This design was run with a modified .lib file in place of the original IHP SG13G2 PDK's. Gate delays, capacitances and power were changed (see the excerpt below), so these are not the results of the original IHP SG13G2. The PDK's .lef, .gds and wire RC files are unchanged.

--- src/rtl/trab1_pkg.sv ---
// Shared constants and helpers for the counter command driver.
// Defaults target the board clock; benches override the timing parameters.
package trab1_pkg;

    localparam int DEF_WIDTH           = 4;
    localparam int DEF_DEBOUNCE_CYCLES = 500000;
    localparam int DEF_AUTO_PERIOD     = 50000000;

    // One-cycle command strobes produced by the button chains.
    typedef struct packed {
        logic load;
        logic count;
    } cmd_t;

    // Bits needed to hold 0..value-1; never narrower than one bit.
    function automatic int clog2(input int value);
        int r;
        r = 0;
        while ((1 << r) < value) r++;
        return (r < 1) ? 1 : r;
    endfunction

endpackage

--- src/rtl/debounce_edge.sv ---
// One raw button: 2-flop synchroniser, debounce filter and press-edge detector.
// rise is combinational from registered state and lasts exactly one cycle.
module debounce_edge
    import trab1_pkg::*;
#(
    parameter int DEBOUNCE_CYCLES = DEF_DEBOUNCE_CYCLES
) (
    input  logic gclk,
    input  logic grst_n,
    input  logic din,
    output logic rise
);

    localparam int            CW   = clog2(DEBOUNCE_CYCLES);
    localparam logic [CW-1:0] DMAX = CW'(DEBOUNCE_CYCLES - 1);

    logic          s1, s2;
    logic          stable, stable_d;
    logic [CW-1:0] dcnt;

    always_ff @(posedge gclk or negedge grst_n) begin
        if (!grst_n) begin
            s1       <= 1'b0;
            s2       <= 1'b0;
            stable   <= 1'b0;
            stable_d <= 1'b0;
            dcnt     <= '0;
        end else begin
            s1       <= din;
            s2       <= s1;
            stable_d <= stable;
            // Any agreement with the accepted level restarts the mismatch run.
            if (s2 == stable) begin
                dcnt <= '0;
            end else if (dcnt == DMAX) begin
                stable <= s2;
                dcnt   <= '0;
            end else begin
                dcnt <= dcnt + 1'b1;
            end
        end
    end

    assign rise = stable & ~stable_d;

endmodule

--- src/rtl/counter_cmd_driver.sv ---
// Board I/O to counter control: debounced button strobes, auto-count timer,
// synchronised direction level and a load value captured on each load.
module counter_cmd_driver
    import trab1_pkg::*;
#(
    parameter int WIDTH           = DEF_WIDTH,
    parameter int DEBOUNCE_CYCLES = DEF_DEBOUNCE_CYCLES,
    parameter int AUTO_PERIOD     = DEF_AUTO_PERIOD
) (
    input  logic             clk,
    input  logic             reset,
    input  logic             btn_count,
    input  logic             btn_load,
    input  logic             sw_dir,
    input  logic             sw_auto,
    input  logic [WIDTH-1:0] sw_value,
    output logic             count,
    output logic             up_down,
    output logic             load,
    output logic [WIDTH-1:0] load_input
);

    localparam int             NUM_BTN = 2;
    localparam int             SW_W    = WIDTH + 2;
    localparam int             ACW     = clog2(AUTO_PERIOD);
    localparam logic [ACW-1:0] AMAX    = ACW'(AUTO_PERIOD - 1);

    logic [NUM_BTN-1:0] btn_raw, btn_rise;
    cmd_t               rise;

    assign btn_raw = {btn_load, btn_count};

    generate
        for (genvar i = 0; i < NUM_BTN; i++) begin : g_btn
            debounce_edge #(
                .DEBOUNCE_CYCLES(DEBOUNCE_CYCLES)
            ) u_deb (
                .gclk  (clk),
                .grst_n(reset),
                .din   (btn_raw[i]),
                .rise  (btn_rise[i])
            );
        end
    endgenerate

    assign rise.count = btn_rise[0];
    assign rise.load  = btn_rise[1];

    // Switches are synchronised bitwise; sw_value may tear while moving.
    logic [SW_W-1:0]  sw_s1, sw_s2;
    logic             auto_s2, dir_s2;
    logic [WIDTH-1:0] value_s2;
    logic [ACW-1:0]   acnt;
    logic             tick;

    assign {auto_s2, dir_s2, value_s2} = sw_s2;
    assign tick = auto_s2 && (acnt == AMAX);

    always_ff @(posedge clk or negedge reset) begin
        if (!reset) begin
            sw_s1      <= '0;
            sw_s2      <= '0;
            acnt       <= '0;
            count      <= 1'b0;
            load       <= 1'b0;
            up_down    <= 1'b0;
            load_input <= '0;
        end else begin
            sw_s1 <= {sw_auto, sw_dir, sw_value};
            sw_s2 <= sw_s1;
            if (!auto_s2 || tick) acnt <= '0;
            else                  acnt <= acnt + 1'b1;
            // Load has priority; a coinciding count is dropped.
            load    <= rise.load;
            count   <= (rise.count | tick) & ~rise.load;
            up_down <= dir_s2;
            if (rise.load) load_input <= value_s2;
        end
    end

endmodule

--- config.mk ---
export PLATFORM = ihp-sg13g2
export DESIGN_NAME = counter_cmd_driver
export DESIGN_NICKNAME = d
export VERILOG_FILES = /design/src/rtl/trab1_pkg.sv /design/src/rtl/debounce_edge.sv /design/src/rtl/counter_cmd_driver.sv
export SDC_FILE = /design/constraint.sdc
export NUM_CORES = 1
export LEC_CHECK = 0
export ABC_AREA = 1
export BUFFER_PORTS_ARGS = -buffer_cell sg13g2_buf_2
export CORE_UTILIZATION = 45
export DETAILED_ROUTE_END_ITERATION = 7
export GPL_ROUTABILITY_DRIVEN = 0
export GPL_TIMING_DRIVEN = 0
export LIB_FILES = /design/modified/sg13g2_stdcell_typ_1p20V_25C.lib
export PLACE_DENSITY = 0.68
export RECOVER_POWER = 50
export SLEW_MARGIN = 30
export SYNTH_ARGS = -nofsm -noshare
export SYNTH_HDL_FRONTEND = slang
export SYNTH_SLANG_ARGS = --single-unit
--- constraint.sdc ---
create_clock -name clk -period 1.9 [get_ports clk]
set_input_delay 0.19 -clock clk [delete_from_list [all_inputs] [get_ports clk]]
set_output_delay 0.19 -clock clk [all_outputs]
set_load 0.01 [all_outputs]
--- ihp-sg13g2_excerpts/config.mk ---
# From ihp-sg13g2/config.mk (excerpt)
# A value set with ?= is a default, which the design's own settings replace.
export DONT_USE_CELLS += \
sg13g2_lgcp_1 \
sg13g2_sighold \
sg13g2_slgcp_1 \
sg13g2_dfrbp_2
export IO_PLACER_V ?= Metal2
export IO_PLACER_H ?= Metal3
export MIN_ROUTING_LAYER    ?= Metal2
export MAX_ROUTING_LAYER    ?= Metal5
--- ihp-sg13g2_excerpts/tech.lef ---
# From ihp-sg13g2/lef/sg13g2_tech.lef (excerpt)
LAYER Metal2
  TYPE ROUTING ;
  DIRECTION VERTICAL ;
  PITCH 0.48 ;
  WIDTH 0.20 ;
END Metal2
LAYER Metal3
  TYPE ROUTING ;
  DIRECTION HORIZONTAL ;
  PITCH 0.42 ;
  WIDTH 0.20 ;
END Metal3
LAYER Metal4
  TYPE ROUTING ;
  DIRECTION VERTICAL ;
  PITCH 0.48 ;
  WIDTH 0.20 ;
END Metal4
LAYER Metal5
  TYPE ROUTING ;
  DIRECTION HORIZONTAL ;
  PITCH 0.42 ;
  WIDTH 0.20 ;
END Metal5
# From ihp-sg13g2/lef/sg13g2_stdcell.lef (excerpt)
SITE CoreSite
  CLASS CORE ;
  SIZE 0.48 BY 3.78 ;
END CoreSite
--- ihp-sg13g2_excerpts/setRC.tcl ---
# From ihp-sg13g2/setRC.tcl (excerpt)
# kohm/um and pF/um, for estimates until the routed wires are extracted.
set_layer_rc -layer Metal2 -resistance 2.53519E-03 -capacitance 1.69121E-04
set_layer_rc -layer Metal3 -resistance 1.54329E-03 -capacitance 1.82832E-04
set_layer_rc -layer Metal4 -resistance 6.31424E-04 -capacitance 1.66454E-04
set_layer_rc -layer Metal5 -resistance 6.84051E-04 -capacitance 8.57431E-05
set_wire_rc -signal -resistance 2.07259E-03 -capacitance 1.73072E-04
set_wire_rc -clock -resistance 2.48603E-03 -capacitance 1.44812E-04
--- ihp-sg13g2_excerpts/modified/cells.lib ---
/* modified .lib (not the original values) */
/* An excerpt, not the whole library; the values are the modified ones that the flow read. Cells:
   for some kinds of gate, the type with the most total area after synthesis of run 1. It also
   covers part of the worst setup path after layout of run 1. Some of that path's arcs have their
   delay table, with only the index points near the path's slews and loads. The other tables are
   samples, cut to their first index points. Everything else is left out. */
/* /design/modified/sg13g2_stdcell_typ_1p20V_25C.lib (modified) */
library (sg13g2_stdcell_typ_1p20V_25C) {
  delay_model : table_lookup;
  capacitive_load_unit (1,pf);
  leakage_power_unit : "1pW";
  time_unit : "1ns";
  voltage_unit : "1V";
  input_threshold_pct_fall : 50;
  input_threshold_pct_rise : 50;
  nom_voltage : 1.2;
  output_threshold_pct_fall : 50;
  output_threshold_pct_rise : 50;
  slew_lower_threshold_pct_fall : 20;
  slew_lower_threshold_pct_rise : 20;
  slew_upper_threshold_pct_fall : 80;
  slew_upper_threshold_pct_rise : 80;
  power_lut_template (POWER_7x7ds1) {
    variable_1 : input_transition_time;
    variable_2 : total_output_net_capacitance;
  }
  lu_table_template (TIMING_DELAY_7x7ds1) {
    variable_1 : input_net_transition;
    variable_2 : total_output_net_capacitance;
  }
  power_lut_template (passive_POWER_7x1ds1) {
    variable_1 : input_transition_time;
  }
  cell (sg13g2_a21oi_1) {
    area : 9.072;
    cell_leakage_power : 214.072;
    pin (Y) {
      direction : "output";
      function : "!((A1*A2)+B1)";
      max_capacitance : 0.3;
      timing () {
        related_pin : "A1";
        timing_sense : negative_unate;
        timing_type : combinational;
        cell_rise (TIMING_DELAY_7x7ds1) {
          index_1 ("0.0186, 0.0966");
          index_2 ("0.001, 0.0234");
          values ( \
            "0.0511321, 0.194786", \
            "0.0791861, 0.230167" \
          );
        }
      }
    }
    pin (A1) {
      direction : "input";
      capacitance : 0.00346601;
    }
    pin (A2) {
      direction : "input";
      capacitance : 0.00350691;
    }
    pin (B1) {
      direction : "input";
      capacitance : 0.00331003;
    }
  }
  cell (sg13g2_and2_1) {
    area : 9.072;
    cell_leakage_power : 231.185;
    pin (X) {
      direction : "output";
      function : "(A*B)";
      max_capacitance : 0.3;
      timing () {
        related_pin : "A";
        timing_sense : positive_unate;
        timing_type : combinational;
        cell_rise (TIMING_DELAY_7x7ds1) {
          index_1 ("0.0186, 0.0966");
          index_2 ("0.001, 0.0234, 0.039");
          values ( \
            "0.0649715, 0.13238, 0.175209", \
            "0.0965175, 0.16488, 0.207635" \
          );
        }
      }
    }
    pin (A) {
      direction : "input";
      capacitance : 0.00274596;
    }
    pin (B) {
      direction : "input";
      capacitance : 0.00273901;
    }
  }
  cell (sg13g2_buf_1) {
    area : 7.2576;
    cell_leakage_power : 152.237;
    pin (X) {
      direction : "output";
      function : "A";
      max_capacitance : 0.3;
      timing () {
        related_pin : "A";
        timing_sense : positive_unate;
        timing_type : combinational;
        cell_rise (TIMING_DELAY_7x7ds1) {
          index_1 ("0.0186, 0.0966, 0.174");
          index_2 ("0.001, 0.0234");
          values ( \
            "0.0392637, 0.0910989", \
            "0.0655497, 0.11789", \
            "0.0819925, 0.134915" \
          );
        }
      }
    }
    pin (A) {
      direction : "input";
      capacitance : 0.00328192;
    }
  }
  cell (sg13g2_dfrbpq_1) {
    area : 48.9888;
    cell_leakage_power : 581.988;
    pin (Q) {
      direction : "output";
      function : "IQ";
      max_capacitance : 0.3;
      timing () {
        related_pin : "CLK";
        timing_sense : non_unate;
        timing_type : rising_edge;
        cell_rise (TIMING_DELAY_7x7ds1) {
          index_1 ("0.0186, 0.0966");
          index_2 ("0.001, 0.0234, 0.039");
          values ( \
            "0.171943, 0.243712, 0.291359", \
            "0.213271, 0.285672, 0.333447" \
          );
        }
      }
    }
    pin (CLK) {
      direction : "input";
      capacitance : 0.00268659;
      internal_power () {
        rise_power (passive_POWER_7x1ds1) {
          index_1 ("0.0186, 0.0966");
          values ( \
            "0.0117096, 0.0113001" \
          );
        }
      }
    }
    pin (D) {
      direction : "input";
      capacitance : 0.00137703;
    }
    pin (RESET_B) {
      direction : "input";
      capacitance : 0.00493406;
    }
    ff (IQ,IQN) {
      clear : "RESET_B'";
      clocked_on : "CLK";
      next_state : "D";
    }
  }
  cell (sg13g2_inv_1) {
    area : 5.4432;
    cell_leakage_power : 74.3438;
    pin (Y) {
      direction : "output";
      function : "!(A)";
      max_capacitance : 0.3;
      timing () {
        related_pin : "A";
        timing_sense : negative_unate;
        timing_type : combinational;
        cell_rise (TIMING_DELAY_7x7ds1) {
          index_1 ("0.0186, 0.0966, 0.174");
          index_2 ("0.001, 0.0234");
          values ( \
            "0.0185082, 0.0764072", \
            "0.0358501, 0.114641", \
            "0.0445134, 0.144927" \
          );
        }
      }
      internal_power () {
        related_pin : "A";
        rise_power (POWER_7x7ds1) {
          index_1 ("0.0186, 0.0966");
          index_2 ("0.001, 0.0234, 0.039");
          values ( \
            "0.00252049, 0.0032412, 0.00323129", \
            "0.00251975, 0.00284001, 0.00296727" \
          );
        }
      }
    }
    pin (A) {
      direction : "input";
      capacitance : 0.00398576;
    }
  }
  cell (sg13g2_mux2_1) {
    area : 18.144;
    cell_leakage_power : 450.8;
    pin (X) {
      direction : "output";
      function : "(!S*A0)+(S*A1)";
      max_capacitance : 0.3;
      timing () {
        related_pin : "A0";
        timing_sense : positive_unate;
        timing_type : combinational;
        cell_rise (TIMING_DELAY_7x7ds1) {
          index_1 ("0.0186, 0.0966, 0.174");
          index_2 ("0.001, 0.0234, 0.039");
          values ( \
            "0.101869, 0.192928, 0.250164", \
            "0.147661, 0.239148, 0.296509", \
            "0.178822, 0.271461, 0.329006" \
          );
        }
      }
    }
    pin (A0) {
      direction : "input";
      capacitance : 0.00375374;
    }
    pin (A1) {
      direction : "input";
      capacitance : 0.00389422;
    }
    pin (S) {
      direction : "input";
      capacitance : 0.00681792;
    }
  }
  cell (sg13g2_nand2_1) {
    area : 7.2576;
    cell_leakage_power : 104.807;
    pin (Y) {
      direction : "output";
      function : "!(A*B)";
      max_capacitance : 0.3;
    }
    pin (A) {
      direction : "input";
      capacitance : 0.0034054;
    }
    pin (B) {
      direction : "input";
      capacitance : 0.00351418;
    }
  }
  cell (sg13g2_nand3_1) {
    area : 9.072;
    pin (Y) {
      direction : "output";
      function : "!(A*B*C)";
      max_capacitance : 0.3;
      timing () {
        related_pin : "B";
        timing_sense : negative_unate;
        timing_type : combinational;
        cell_fall (TIMING_DELAY_7x7ds1) {
          index_1 ("0.0186, 0.0966, 0.174");
          index_2 ("0.001, 0.0234");
          values ( \
            "0.0442513, 0.156574", \
            "0.0658197, 0.185144", \
            "0.0800426, 0.211327" \
          );
        }
      }
    }
    pin (A) {
      direction : "input";
      capacitance : 0.00339813;
    }
    pin (B) {
      direction : "input";
      capacitance : 0.0035512;
    }
    pin (C) {
      direction : "input";
      capacitance : 0.00351542;
    }
  }
  cell (sg13g2_nor2_1) {
    area : 7.2576;
    cell_leakage_power : 110.288;
    pin (Y) {
      direction : "output";
      function : "!(A+B)";
      max_capacitance : 0.3;
      timing () {
        related_pin : "B";
        timing_sense : negative_unate;
        timing_type : combinational;
        cell_rise (TIMING_DELAY_7x7ds1) {
          index_1 ("0.0186, 0.0966, 0.174");
          index_2 ("0.001, 0.0234");
          values ( \
            "0.0262283, 0.124234", \
            "0.0431555, 0.150359", \
            "0.0522989, 0.174972" \
          );
        }
        cell_fall (TIMING_DELAY_7x7ds1) {
          index_1 ("0.0186, 0.0966");
          index_2 ("0.001, 0.0234, 0.039");
          values ( \
            "0.0162346, 0.054568, 0.0800761", \
            "0.0319654, 0.0886379, 0.116321" \
          );
        }
      }
      internal_power () {
        related_pin : "B";
        rise_power (POWER_7x7ds1) {
          index_1 ("0.0186, 0.0966");
          index_2 ("0.001, 0.0234, 0.039");
          values ( \
            "0.00313466, 0.00372097, 0.00372449", \
            "0.0030176, 0.00336552, 0.00341536" \
          );
        }
      }
    }
    pin (A) {
      direction : "input";
      capacitance : 0.00413532;
    }
    pin (B) {
      direction : "input";
      capacitance : 0.00396992;
    }
  }
  cell (sg13g2_nor2_2) {
    area : 10.8864;
    pin (Y) {
      direction : "output";
      function : "!(A+B)";
      max_capacitance : 0.3;
      timing () {
        related_pin : "B";
        timing_sense : negative_unate;
        timing_type : combinational;
        cell_rise (TIMING_DELAY_7x7ds1) {
          index_1 ("0.0186, 0.0966, 0.174");
          index_2 ("0.001, 0.0234, 0.039");
          values ( \
            "0.0229851, 0.0734947, 0.107281", \
            "0.0381728, 0.0985991, 0.133144", \
            "0.045988, 0.119594, 0.157194" \
          );
        }
      }
    }
    pin (A) {
      direction : "input";
      capacitance : 0.00789252;
    }
    pin (B) {
      direction : "input";
      capacitance : 0.00762188;
    }
  }
  cell (sg13g2_xor2_1) {
    area : 14.5152;
    cell_leakage_power : 192.21;
    pin (X) {
      direction : "output";
      function : "(A^B)";
      max_capacitance : 0.3;
      timing () {
        related_pin : "A";
        timing_sense : non_unate;
        timing_type : combinational;
        cell_rise (TIMING_DELAY_7x7ds1) {
          index_1 ("0.0186, 0.0966");
          index_2 ("0.001, 0.0234");
          values ( \
            "0.0557899, 0.181134", \
            "0.0829726, 0.212579" \
          );
        }
      }
    }
    pin (A) {
      direction : "input";
      capacitance : 0.00580272;
    }
    pin (B) {
      direction : "input";
      capacitance : 0.00518697;
    }
  }
}
Results with the modified .lib:
Cells and area after synthesis of run 1, for the excerpt's cell types
{"cell": "dfrbpq_1", "n": 91, "total_area_um2": 4458.0}
{"cell": "nor2_1", "n": 83, "total_area_um2": 602.4}
{"cell": "inv_1", "n": 54, "total_area_um2": 293.9}
{"cell": "nand2_1", "n": 24, "total_area_um2": 174.2}
{"cell": "nand3_1", "n": 13, "total_area_um2": 117.9}
{"cell": "mux2_1", "n": 6, "total_area_um2": 108.9}
{"cell": "buf_1", "n": 4, "total_area_um2": 29.0}
{"cell": "xor2_1", "n": 2, "total_area_um2": 29.0}
{"cell": "nor2_2", "n": 2, "total_area_um2": 21.8}
{"cell": "and2_1", "n": 2, "total_area_um2": 18.1}
{"cell": "a21oi_1", "n": 1, "total_area_um2": 9.1}
{"cell": "types not in the excerpt (11)", "n": 100, "total_area_um2": 997.9}
{"cell": "total", "n": 382, "total_area_um2": 6860.2}

Worst setup path after layout of run 1, arc by arc
Extracted parasitics: loads include the wires, and delays are computed at the effective capacitance, not at the whole load.
{"block": "layout_path_start", "path_kind": "register -> register", "launch_clk_at_ns": 0.2926}
{"cell": "dfrbpq_1", "arc": "CLK to Q", "edge_in_out": "rise to rise", "input_wire_delay_ns": 0.0000, "input_slew_ns": 0.0272, "fanout": 4, "output_load_pF": 0.0191, "arc_delay_ns": 0.2346, "t_out_ns": 0.5272}
{"cell": "nand3_1", "arc": "B to Y", "edge_in_out": "rise to fall", "input_wire_delay_ns": 0.0002, "input_slew_ns": 0.0937, "fanout": 2, "output_load_pF": 0.0133, "arc_delay_ns": 0.1301, "t_out_ns": 0.6575}
{"cell": "nor2b_2", "arc": "A to Y", "edge_in_out": "fall to rise", "input_wire_delay_ns": 0.0001, "input_slew_ns": 0.1108, "fanout": 3, "output_load_pF": 0.0156, "arc_delay_ns": 0.0758, "t_out_ns": 0.7334}
{"cell": "nand2_1", "arc": "A to Y", "edge_in_out": "rise to fall", "input_wire_delay_ns": 0.0002, "input_slew_ns": 0.0679, "fanout": 2, "output_load_pF": 0.0098, "arc_delay_ns": 0.0714, "t_out_ns": 0.8050}
{"cell": "nor2_1", "arc": "B to Y", "edge_in_out": "fall to rise", "input_wire_delay_ns": 0.0001, "input_slew_ns": 0.0601, "fanout": 3, "output_load_pF": 0.0145, "arc_delay_ns": 0.0973, "t_out_ns": 0.9024}
{"cell": "nand2_1", "arc": "A to Y", "edge_in_out": "rise to fall", "input_wire_delay_ns": 0.0000, "input_slew_ns": 0.1018, "fanout": 2, "output_load_pF": 0.0168, "arc_delay_ns": 0.1115, "t_out_ns": 1.0140}
{"cell": "nor2_2", "arc": "B to Y", "edge_in_out": "fall to rise", "input_wire_delay_ns": 0.0002, "input_slew_ns": 0.0966, "fanout": 3, "output_load_pF": 0.0172, "arc_delay_ns": 0.0818, "t_out_ns": 1.0960}
{"cell": "nand2_2", "arc": "A to Y", "edge_in_out": "rise to fall", "input_wire_delay_ns": 0.0001, "input_slew_ns": 0.0709, "fanout": 2, "output_load_pF": 0.0129, "arc_delay_ns": 0.0594, "t_out_ns": 1.1555}
{"cell": "nor2b_2", "arc": "A to Y", "edge_in_out": "fall to rise", "input_wire_delay_ns": 0.0001, "input_slew_ns": 0.0470, "fanout": 3, "output_load_pF": 0.0133, "arc_delay_ns": 0.0564, "t_out_ns": 1.2120}
{"cell": "nand2_1", "arc": "A to Y", "edge_in_out": "rise to fall", "input_wire_delay_ns": 0.0001, "input_slew_ns": 0.0547, "fanout": 2, "output_load_pF": 0.0126, "arc_delay_ns": 0.0779, "t_out_ns": 1.2900}
{"cell": "nor2_2", "arc": "B to Y", "edge_in_out": "fall to rise", "input_wire_delay_ns": 0.0001, "input_slew_ns": 0.0711, "fanout": 3, "output_load_pF": 0.0166, "arc_delay_ns": 0.0730, "t_out_ns": 1.3632}
{"cell": "nand2_2", "arc": "A to Y", "edge_in_out": "rise to fall", "input_wire_delay_ns": 0.0002, "input_slew_ns": 0.0667, "fanout": 2, "output_load_pF": 0.0123, "arc_delay_ns": 0.0569, "t_out_ns": 1.4202}
{"cell": "nor2b_2", "arc": "A to Y", "edge_in_out": "fall to rise", "input_wire_delay_ns": 0.0001, "input_slew_ns": 0.0450, "fanout": 3, "output_load_pF": 0.0194, "arc_delay_ns": 0.0699, "t_out_ns": 1.4901}
{"cell": "nand2_2", "arc": "A to Y", "edge_in_out": "rise to fall", "input_wire_delay_ns": 0.0002, "input_slew_ns": 0.0721, "fanout": 2, "output_load_pF": 0.0087, "arc_delay_ns": 0.0510, "t_out_ns": 1.5414}
{"cell": "inv_1", "arc": "A to Y", "edge_in_out": "fall to rise", "input_wire_delay_ns": 0.0000, "input_slew_ns": 0.0381, "fanout": 3, "output_load_pF": 0.0146, "arc_delay_ns": 0.0612, "t_out_ns": 1.6027}
{"cell": "nand2_1", "arc": "A to Y", "edge_in_out": "rise to fall", "input_wire_delay_ns": 0.0001, "input_slew_ns": 0.0616, "fanout": 2, "output_load_pF": 0.0104, "arc_delay_ns": 0.0716, "t_out_ns": 1.6744}
{"cell": "nor2_1", "arc": "B to Y", "edge_in_out": "fall to rise", "input_wire_delay_ns": 0.0000, "input_slew_ns": 0.0618, "fanout": 2, "output_load_pF": 0.0103, "arc_delay_ns": 0.0785, "t_out_ns": 1.7530}
{"cell": "nor2_1", "arc": "B to Y", "edge_in_out": "rise to fall", "input_wire_delay_ns": 0.0001, "input_slew_ns": 0.0778, "fanout": 1, "output_load_pF": 0.0053, "arc_delay_ns": 0.0381, "t_out_ns": 1.7912}
{"cell": "nor3_1", "arc": "C to Y", "edge_in_out": "fall to rise", "input_wire_delay_ns": 0.0000, "input_slew_ns": 0.0277, "fanout": 1, "output_load_pF": 0.0020, "arc_delay_ns": 0.0499, "t_out_ns": 1.8411}
{"block": "layout_path_end", "t_arrival_ns": 1.8411, "t_required_ns": 2.0607, "setup_slack_ns": 0.2196}

Results with the modified .lib:
==> key figures, run 1 <==
Clocking
  – CTS Buf Count: 17
  – Clock slew at reported path FFs: 0.03 ns
  – TritonCTS clock tree: done
  – CTS H-tree lvls: 4
  – Root buffer cell: buf_4
  – Clk Latency, worst-skew pair: 0.30 ns
  – Max Root-Sink Buffers: 2
  – Clock Sink Count: between 90 and 100

Yosys
  – Syn. warnings: 1
  – Seq cells post-synth: 91
  – Post-synth top area share: between 60% and 70%
  – Synth area leaders: dfrbpq_1 (65%), nor2_1 (8.8%), nor3_1 (8.3%)
  – Syn_area_per_cell: 17.96 um^2
  – Mapped Area: 6860 um^2
  – Cell taking the most area after synthesis: dfrbpq_1
  – Register area share after synthesis: 64.98%
  – Synth Flop Type: dfrbpq_1
  – Synth cell types: 22
  – Commonest cells in the netlist: dfrbpq_1 (91), nor2_1 (83), nor3_1 (63)
  – Count leader, synth: dfrbpq_1
  – Syn_nets: 392
  – Post-Syn Instances: 382

STA
  – Final period utilization: around nine tenths
  – Final worst slack: 0.2197 ns
  – Max-fanout violation count: 1
  – Worst slew margin: between 80% and 90%
  – Max Fclk: 0.5951 GHz
  – Final setup viols: 0
  – Pins Over Slew Limit: 0
  – Final hold vios: 0
  – Worst slew pin tran: 0.2816 ns
  – Fin Hold WS: roughly 0.21 ns
  – Tmin final: 1.680 ns
  – RSZ-0062 raised after global routing: no
  – Worst Skew: 0.005952 ns
  – Setup TNS Final: 0 ns

Global routing
  – First-pass GRT wire length: 15870 um
  – Vias in the first global route: ~2800
  – Antenna violations before repair: 0
  – Largest net degree at the start of global routing: 17
  – Total gr overflow: 0
  – Gr usage total: under 10%

Power
  – NetSw: 0.5647 mW
  – Leakage: about 500 nW
  – Switch share: 12.72%
  – Clock Power Share: a little over a third
  – Comb pwr share: 2.1%
  – VDD IR-drop max: 8.451 mV
  – Power Dens Cells: approximately 570 nW/um^2
  – Sequential fraction of design power: a little over three fifths
  – Cell-internal power: between 3 and 4 mW

Routing
  – Via density: between 5 and 6
  – DRT Metal2 WL: approximately 5400 um
  – Via count: 2652
  – Wire length on Metal4: roughly 180 um
  – DR DRC count: 0
  – Routed wire length: 9273 um
  – Antenna Nets Post-Route: 0
  – Drt first pass iters: 4
  – Metal3 WL post-DR: 3692 um
  – Drt initial violations: 110
  – Post-DR wirelength/cell: around 20 um

Floorplan
  – Total core area: 14860 um^2
  – Die Ht: 158.5 um
  – Die area: 25110 um^2
  – Die W: 158.5 um
  – Row cnt: 32
  – IO Pins: 17
  – Starting Density: 46.15%
  – Tapcells: 0

Run status
  – Failing checks: fanout limit
  – Status: finished, violations left

Critical path
  – CP max stage cell: dfrbpq_1
  – CP delay by family, top: simple AND/OR/NAND/NOR gates
  – Cells along the critical path: nand3_1, nor2b_2, nand2_1, nor2_1, nand2_1, nor2_2, nand2_2, nor2b_2, nand2_1, nor2_2, nand2_2, nor2b_2, nand2_2, inv_1, nand2_1, nor2_1, nor2_1, nor3_1
  – Crit start category: register
  – Buf+Inv Stages, Crit Path: 1
  – Critical Path AT: between 1.5 and 2 ns
  – CP required: 2.06 ns
  – CP Class: reg -> reg
  – CP endpoint kind: register
  – Top fanout value on the critical path: 4
  – Crit-path most repeated cell: nand2_1
  – CP max stage delay: 0.23 ns

Hold path
  – Hold Path Class: reg -> reg

Finish
  – Share of cells above drive strength 1: around an eighth
  – Util after Layout: 52.42%
  – P&R area growth vs syn: 13.57%
  – Nets@finish: around 460
  – Non-Filler Instances: 456
  – N_diodes: 0

Place
  – Placed insts: about 420
  – Dpl hpwl: 6773 um
  – Port Buffers: 16
  – Dpl ws: 0.07939 ns

Run
  – Max_cap viols: 0
cells in the final DEF (no fill, tap or decap), drive strengths merged:
cell type	count
dfrbpq	91
nand3b	1
nand4	2
nor2	85
nor3	68
xnor2	1
dlygate4sd3	8
nor4	6
xor2	2
buf	70
a21oi	1
nor2b	13
nand3	13
inv	55
mux2	6
nand2b	2
nand2	30
and2	2
cells by family after synthesis:
family	synth area share [%]
XOR/XNOR	0.6348
flip-flops	64.98
AO/OA/AOI/OAI	0.1322
buffers and inverters	4.814
AND/OR/NAND/NOR	27.85
multiplexers	1.587
registers in the layout, indices dropped and copies added, names as in the netlist:
name	flops
acnt	26
count	1
g_btn.u_deb.dcnt	38
g_btn.u_deb.s1	2
g_btn.u_deb.s2	2
g_btn.u_deb.stable	2
g_btn.u_deb.stable_d	2
load	1
load_input	4
sw_s1	6
sw_s2	6
up_down	1
worst reg2reg max path: stages (launching register included):
cell and delay, ns:
dfrbpq_1 0.23, nand3_1 0.13, nor2b_2 0.08, nand2_1 0.07, nor2_1 0.10, nand2_1 0.11, nor2_2 0.08, nand2_2 0.06
nor2b_2 0.06, nand2_1 0.08, nor2_2 0.07, nand2_2 0.06, nor2b_2 0.07, nand2_2 0.05, inv_1 0.06, nand2_1 0.07
nor2_1 0.08, nor2_1 0.04, nor3_1 0.05
routing by layer:
layer | part of all wire (%) | GRT usage [%] | vias up
Metal1 | - | - | 1437
Metal2 | 58 | 14.34 | 1182
Metal3 | 40 | 7.818 | 33
Metal4 | 2.0 | 0 | 0
Metal5 | 0 | 0 | -
per-stage QoR:
step	total power, mW	instance area (um^2)
floorplan	2.829	6860
global placement	2.869	7005
detailed placement	2.883	7143
CTS	4.475	7702
global route	4.554	7791
finish	4.441	7791
power by group through the flow:
stage	clock (mW)	combinational, mW	sequential, mW
after global placement	0	0.0657	2.80
after floorplan	0	0.0276	2.80
after global routing	1.67	0.106	2.78
after detailed placement	0	0.0816	2.80
final	1.57	0.0950	2.78
after CTS	1.60	0.0971	2.78
area by class of cell:
class | count | area (um^2)
Fill cell | 798 | 7073
Inverter | 55 | 301.2
Buffer | 4 | 29.03
Multi-Input combinational cell | 232 | 2097
Sequential cell | 91 | 4458
Timing Repair Buffer | 52 | 477.2
Clock buffer | 22 | 428.2
worst paths after layout:
| check | depth (start not counted) | start | slack (ns) | to |
|---|---|---|---|---|
| setup / recovery | 18 | g_btn[0].u_deb.dcnt[0] | 0.22 | g_btn[0].u_deb.dcnt[18] |
| hold / removal | 0 | sw_s1[3] | 0.21 | sw_s2[3] |
| setup reg to reg | 18 | g_btn[0].u_deb.dcnt[0] | 0.22 | g_btn[0].u_deb.dcnt[18] |
| hold reg to reg | 0 | sw_s1[3] | 0.21 | sw_s2[3] |
| max in group asynchronous | 4 | reset | 1.23 | g_btn[0].u_deb.dcnt[1] |
| min in group asynchronous | 2 | reset | 0.24 | acnt[24] |
timing repair:
| item | CTS | global route |
|---|---|---|
| endpoints found under the hold margin | 8 | 0 |
| endpoints found under the setup margin | 0 | 14 |
| gates resized for setup | 0 | 6 |
| hold buffers | 8 | 0 |
| setup buffers | 0 | 9 |
(Power assumes the default switching activity.)
==> run 2: changes to the inputs <==
--- a/config.mk
+++ b/config.mk
@@ -17,4 +17,5 @@
 export SLEW_MARGIN = 30
 export SYNTH_ARGS = -nofsm -noshare
 export SYNTH_HDL_FRONTEND = slang
+export SYNTH_HIERARCHICAL = 1
 export SYNTH_SLANG_ARGS = --single-unit
Results with the modified .lib:
==> key figures, run 2 <==
STA
  – Max Fclk: 0.5919 GHz (-0.53%)
  – Worst Skew: 0.005378 ns (-0.0005740 ns)
  – Final hold vios: 0 (unchanged)
  – Final worst slack: 0.2106 ns (-0.009005 ns)
  – Worst slew pin tran: 0.2739 ns (-0.007707 ns)
  – Pins Over Slew Limit: 0 (unchanged)
  – Max-fanout violation count: 1 (unchanged)
  – Final period utilization: 88.91% (+0.47 points)
  – Final setup viols: 0 (unchanged)
  – Tmin final: 1.689 ns (+0.009005 ns)
  – Worst slew margin: 89.08% (+0.31 points)

Power
  – Cell-internal power: 3.879 mW (about the same)
  – VDD IR-drop max: 6.963 mV (-18%)
  – Power Dens Cells: 569.5 nW/um^2 (about the same)
  – NetSw: 0.5568 mW (-1.4%)
  – Sequential fraction of design power: 62.6% (about the same)
  – Switch share: 12.55% (-0.16 points)
  – Clock Power Share: 35.1% (-0.2 points)
  – Power after layout: 4.436 mW (-0.12%)
  – Comb pwr share: 2.3% (+0.2 points)
  – Leakage: 504.6 nW (+0.22%)

Finish
  – Commonest non-fill, non-tap cell in the layout: dfrbpq_1
  – Regs by FF count: g_btn.u_deb/dcnt: 38 flops, acnt: 26 flops
  – Max reg flops: 38 (unchanged)
  – N_diodes: 0 (unchanged)
  – Final Instance Area: 7789 um^2 (about the same)
  – Nets@finish: 461 (-0.43%)
  – Commonest non-fill, non-tap cells in the layout: dfrbpq_1 (91), nor2_1 (79), nor3_1 (58)
  – Share of cells above drive strength 1: 11.89% (-0.83 points)
  – P&R area growth vs syn: 12.85%
  – Biggest register: g_btn.u_deb/dcnt

Global routing
  – Largest net degree at the start of global routing: 17 (unchanged)
  – Antenna violations before repair: 0 (unchanged)
  – Gr usage total: 5.042% (-0.30 points)
  – Total gr overflow: 0 (unchanged)
  – Vias in the first global route: 2609 (-6.2%)
  – First-pass GRT wire length: 15090 um (-4.9%)

Yosys
  – Post-Syn Instances: 384 (+0.52%)
  – Post-synth top area share: 64.59% (-0.39 points)
  – Synth area leaders: dfrbpq_1 (65%), nor2_1 (8.3%), nor3_1 (7.6%)
  – Synth Flop Type: dfrbpq_1
  – Synth cell types: 18 (-18%)
  – Register area share after synthesis: 64.59% (-0.39 points)
  – Seq cells post-synth: 91 (unchanged)
  – Syn. warnings: 5 (+4)
  – Mapped Area: 6902 um^2 (+0.61%)
  – Count leader, synth: dfrbpq_1
  – Syn_area_per_cell: 17.97 um^2 (about the same)
  – Commonest cells in the netlist: dfrbpq_1 (91), nor2_1 (79), nor3_1 (58)
  – Syn_nets: 394 (+0.51%)
  – Cell taking the most area after synthesis: dfrbpq_1

Run status
  – Failing checks: fanout limit
  – Status: finished, violations left

Floorplan
  – Tapcells: 0 (unchanged)
  – Die Ht: 158.8 um (+0.24%)
  – Die W: 158.8 um (+0.24%)
  – Total core area: 14920 um^2 (+0.39%)
  – Die area: 25230 um^2 (+0.47%)
  – Row cnt: 32 (unchanged)
  – IO Pins: 17 (unchanged)
  – Starting Density: 46.25% (+0.10 points)

Critical path
  – Crit-path most repeated cell: nor3_2
  – CP delay by family, top: simple AND/OR/NAND/NOR gates
  – CP required: 2.07 ns (about the same)
  – FF-to-FF End: acnt[25]
  – CP max stage delay: 0.23 ns (about the same)
  – CP max stage cell: dfrbpq_1
  – Buf+Inv Stages, Crit Path: 2 (+1)
  – Cell depth of the worst setup path: 13 (-5)
  – CP endpoint kind: register
  – Internal reg-to-reg setup slack: 0.21 ns (about the same)
  – FF-to-FF path depth: 13 (-5)
  – Critical Path AT: 1.86 ns (+0.02 ns)
  – Top fanout value on the critical path: 5 (+1)
  – Critical Path Source: acnt[0]
  – Cells along the critical path: nand2_2, nor3_2, nand4_1, buf_2, nor3_2, nand4_1, nor3_2, nand3_1, buf_4, nor3_2, nand2_1, nand2_1, nor2b_1
  – Crit start category: register
  – CP Class: reg -> reg
  – Worst setup path endpoint: acnt[25]
  – R2r startpoint: acnt[0]

Routing
  – Routed wire length: 8796 um (-5.1%)
  – Via count: 2616 (-1.4%)
  – DR DRC count: 0 (unchanged)
  – Antenna Nets Post-Route: 0 (unchanged)
  – Drt initial violations: 100 (-9.1%)
  – Drt first pass iters: 4 (unchanged)
  – Post-DR wirelength/cell: 19.37 um (-4.7%)
  – Via density: 5.762 (-0.92%)

Place
  – Dpl hpwl: 6418 um (-5.2%)
  – Placed inst area: 7185 um^2 (+0.58%)
  – Port Buffers: 16 (unchanged)
  – Dpl ws: 0.08139 ns (+0.002006 ns)

Run
  – Max_cap viols: 0 (unchanged)

Hold path
  – Hold Path Class: reg -> reg

Clocking
  – Max Root-Sink Buffers: 2 (unchanged)
  – Root buffer cell: buf_4
  – TritonCTS clock tree: done
  – CTS Buf Count: 17 (unchanged)
  – Clk Latency, worst-skew pair: 0.30 ns (about the same)
  – Clock Sink Count: 91 (unchanged)
  – Cts repair resizes: 0 (unchanged)
  – CTS H-tree lvls: 4 (unchanged)
  – Clock slew at reported path FFs: 0.03 ns (about the same)
run 2: changes by cell type after synthesis, moves of 2 or more:
cell / change
nor3_1: -5
nor2_1: -4
nor3_2: +7
inv_1: +3
nand2b_2: +2
nor2b_2: -6
nor2_2: -2
nand2_1: +4
nand4_1: +3
nor2b_1: +4
o21ai_1: +2
run 2: area by class of cell:
type / count / area, um^2
fillers: 810 / 7132
flip-flops and latches: 91 / 4458
multi-input cells: 232 / 2105
repair buffers: 48 / 459.0
clock buffers: 22 / 428.2
inverters: 57 / 310.3
plain buffers: 4 / 29.03
run 2: layer usage:
layer   track usage [%]  vias up  wire length [um]
Metal1                -     1445                 -
Metal2            13.53     1155              5226
Metal3            7.383       16              3516
Metal4                0        0                53
Metal5                0        -                 0
run 2: logic make-up (layout without fill, tap and decap cells):
group / count (synthesis) / in the layout / share of synthesized area (%)
AND/OR/NAND/NOR: 222 / 222 / 28.23
flip-flops: 91 / 91 / 64.59
buffers and inverters: 61 / 131 / 4.916
multiplexers: 6 / 6 / 1.577
AO/OA/AOI/OAI: 2 / 2 / 0.2629
XOR/XNOR: 2 / 2 / 0.4206
run 2: power groups by stage:
stage	logic (mW)	registers, mW	clock network [mW]
finish	0.100	2.78	1.56
detailed placement	0.0860	2.80	0
floorplan	0.0324	2.80	0
CTS	0.102	2.78	1.59
global placement	0.0708	2.80	0
global route	0.111	2.78	1.66
run 2: worst register-to-register path: cells and delay by family (launching register included):
| family | cells | stage delay, ns |
|---|---|---|
| DFF | 1 | 0.23 |
| buffers and inverters | 2 | 0.16 |
| and+or+nand+nor | 11 | 1.16 |
run 2: how the worst min path moves through the flow:
stage / startpoint / endpoint / slack [ns] / depth (start not counted)
floorplan: g_btn[0].u_deb/s1 / g_btn[0].u_deb/s2 / 0.20 / 0
global placement: sw_s1[3] / sw_s2[3] / 0.20 / 0
detailed placement: g_btn[1].u_deb/s1 / g_btn[1].u_deb/s2 / 0.20 / 0
CTS: sw_s1[3] / sw_s2[3] / 0.21 / 0
global route: sw_s2[4] / up_down / 0.21 / 0
finish: sw_s2[4] / up_down / 0.21 / 0
run 2: metrics by stage:
stage	hold WS (ns)	cells	TNS (ns)	utilization, %
2_1_floorplan	0.2023	384	0	-
3_3_place_gp	0.2030	400	0	47.23
3_5_place_dp	0.2030	419	0	48.15
4_1_cts	0.2090	449	0	51.90
5_1_grt	0.2135	454	-0.01007	52.20
6_report	0.2115	454	0	52.20
run 2: what timing repair did:
item	in CTS	in global routing
endpoints found under the hold margin	8	0
hold buffers	8	0
setup buffers	0	5
setup endpoints to repair	0	8
==> run 3: changes to the inputs <==
--- a/config.mk
+++ b/config.mk
@@ -10,7 +10,6 @@
 export CORE_UTILIZATION = 45
 export DETAILED_ROUTE_END_ITERATION = 7
 export GPL_ROUTABILITY_DRIVEN = 0
-export GPL_TIMING_DRIVEN = 0
 export LIB_FILES = /design/modified/sg13g2_stdcell_typ_1p20V_25C.lib
 export PLACE_DENSITY = 0.68
 export RECOVER_POWER = 50
==> constraint.sdc (replaced) <==
create_clock -name clk -period 1.9 [get_ports clk]
set_input_delay 0.19 -clock clk [delete_from_list [all_inputs] [get_ports clk]]
set_output_delay 0.19 -clock clk [all_outputs]
set_load 0.05 [all_outputs]
Results with the modified .lib:
==> key figures, run 3 (same netlist as run 2, synthesis figures left out) <==
Run
  – Max_cap viols: 0 (unchanged)

Critical path
  – Buf+Inv Stages, Crit Path: 1 (-1)
  – CP endpoint kind: register
  – Cells along the critical path: nand2_2, nor3_2, nand4_1, nor3_2, nand4_1, nor3_2, nand3_1, nor2_1, inv_1, nor2b_1, nor2_1, nor3_1
  – CP required: 2.06 ns (about the same)
  – Crit start category: register
  – CP Class: reg -> reg
  – CP delay by family, top: simple AND/OR/NAND/NOR gates
  – CP max stage cell: dfrbpq_1
  – Critical Path AT: 1.85 ns (about the same)
  – Crit-path most repeated cell: nor3_2
  – Top fanout value on the critical path: 5 (unchanged)
  – Internal reg-to-reg setup slack: 0.21 ns (about the same)
  – CP max stage delay: 0.23 ns (about the same)

Routing
  – Post-DR wirelength/cell: 19.30 um (-0.36%)
  – Antenna Nets Post-Route: 0 (unchanged)
  – Wire length on Metal4: 101 um (+91%)
  – Via count: 2544 (-2.8%)
  – DRT Metal2 WL: 4987 um (-4.6%)
  – Drt first pass iters: 4 (unchanged)
  – Via density: 5.691 (-1.2%)
  – Drt initial violations: 83 (-17%)
  – DR DRC count: 0 (unchanged)
  – Metal3 WL post-DR: 3540 um (+0.68%)
  – Routed wire length: 8629 um (-1.9%)

Finish
  – Commonest non-fill, non-tap cells in the layout: dfrbpq_1 (91), nor2_1 (79), nor3_1 (58)
  – Max reg flops: 38 (unchanged)
  – P&R area growth vs syn: 11.96%
  – Commonest non-fill, non-tap cell in the layout: dfrbpq_1
  – N_diodes: 0 (unchanged)
  – Share of cells above drive strength 1: 11.41% (-0.48 points)
  – Biggest register: g_btn.u_deb/dcnt
  – Regs by FF count: g_btn.u_deb/dcnt: 38 flops, acnt: 26 flops
  – Nets@finish: 454 (-1.5%)

Floorplan
  – Row cnt: 32 (unchanged)
  – IO Pins: 17 (unchanged)
  – Starting Density: 46.25% (unchanged)
  – Total core area: 14920 um^2 (unchanged)
  – Die W: 158.8 um (unchanged)
  – Tapcells: 0 (unchanged)
  – Die area: 25230 um^2 (unchanged)
  – Die Ht: 158.8 um (unchanged)

Clocking
  – Clk Latency, worst-skew pair: 0.30 ns (about the same)
  – Clock slew at reported path FFs: 0.03 ns (about the same)
  – CTS Buf Count: 17 (unchanged)
  – Root buffer cell: buf_4
  – CTS H-tree lvls: 4 (unchanged)
  – Clock Sink Count: 91 (unchanged)
  – TritonCTS clock tree: done
  – Cts repair resizes: 0 (unchanged)
  – Max Root-Sink Buffers: 2 (unchanged)

Run status
  – Failing checks: fanout limit
  – Status: finished, violations left

Place
  – Port Buffers: 16 (unchanged)
  – Dpl ws: 0.2287 ns (+0.1473 ns)
  – Dpl hpwl: 6469 um (+0.79%)

Power
  – VDD IR-drop max: 6.612 mV (-5.0%)
  – Leakage: 512.2 nW (+1.5%)
  – Power Dens Cells: 573.1 nW/um^2 (+0.63%)

Global routing
  – Antenna violations before repair: 0 (unchanged)
  – Gr usage total: 5.015% (-0.027 points)
  – First-pass GRT wire length: 15080 um (about the same)
  – Vias in the first global route: 2639 (+1.1%)
  – Largest net degree at the start of global routing: 17 (unchanged)
  – Total gr overflow: 0 (unchanged)

STA
  – Worst Skew: 0.004337 ns (-0.001041 ns)
  – Setup TNS Final: 0 ns (unchanged)
  – Pins Over Slew Limit: 0 (unchanged)
  – Final setup viols: 0 (unchanged)
  – Max-fanout violation count: 1 (unchanged)
  – Worst slew pin tran: 0.2816 ns (+0.007787 ns)
  – Max Fclk: 0.5907 GHz (-0.21%)
  – Final period utilization: 89.10% (+0.19 points)
  – Final worst slack: 0.2071 ns (-0.003550 ns)
  – Tmin final: 1.693 ns (+0.003550 ns)
  – Worst slew margin: 88.77% (-0.31 points)
  – RSZ-0062 raised after global routing: no
  – Final hold vios: 0 (unchanged)

Hold path
  – Hold Path Class: in -> async
==> run 3: changes by cell type in the layout (fill, tap and decap cells not counted) <==
cell,change
buf_4,-1
buf_1,-4
buf_2,-2
==> run 3: repair_timing <==
item	in CTS	in global routing
setup buffers	0	0
setup endpoints to repair	0	0
hold endpoints to repair	8	0
hold buffers	8	0
==> run 3: report_power, final <==
group	switching, mW	internal (mW)	total, mW
sequential	0.00997	2.77	2.78
clock	0.488	1.06	1.55
combinational	0.0545	0.0433	0.0979
==> run 3: per-stage QoR <==
step           util (%)  total power [mW]  hold WS [ns]  instance area, um^2  instances
5_1_grt           51.79             4.547        0.1741                 7728        447
6_report          51.79             4.428        0.1820                 7728        447
3_5_place_dp      48.08             2.887        0.2043                 7174        417
4_1_cts           51.82             4.465        0.1058                 7733        447
2_1_floorplan         -             2.835        0.2023                 6902        384
3_3_place_gp      48.08             2.884        0.2027                 7174        417
==> run 3: final cells by class <==
cell class                      count  area, um^2
Fill cell                         800        7194
Timing Repair Buffer               45       426.4
Inverter                           57       310.3
Clock buffer                       22       428.2
Sequential cell                    91        4458
Multi-Input combinational cell    232        2105
==> run 3: final timing paths <==
| kind | startpoint | endpoint | depth (start not counted) |
|---|---|---|---|
| max | acnt[0] | acnt[23] | 12 |
| min | reset | g_btn[1].u_deb/dcnt[18] | 1 |
| max in group asynchronous | reset | acnt[22] | 4 |
| max reg2reg | acnt[0] | acnt[23] | 12 |
| min in group clk | sw_s1[5] | sw_s2[5] | 0 |
| min reg2reg | sw_s1[5] | sw_s2[5] | 0 |
==> run 3: per-layer routing <==
layer | GRT usage [%] | share of wire [%]
Metal2 | 13.23 | 58
Metal5 | 0 | 0
Metal3 | 7.519 | 41
Metal4 | 0 | 1.2
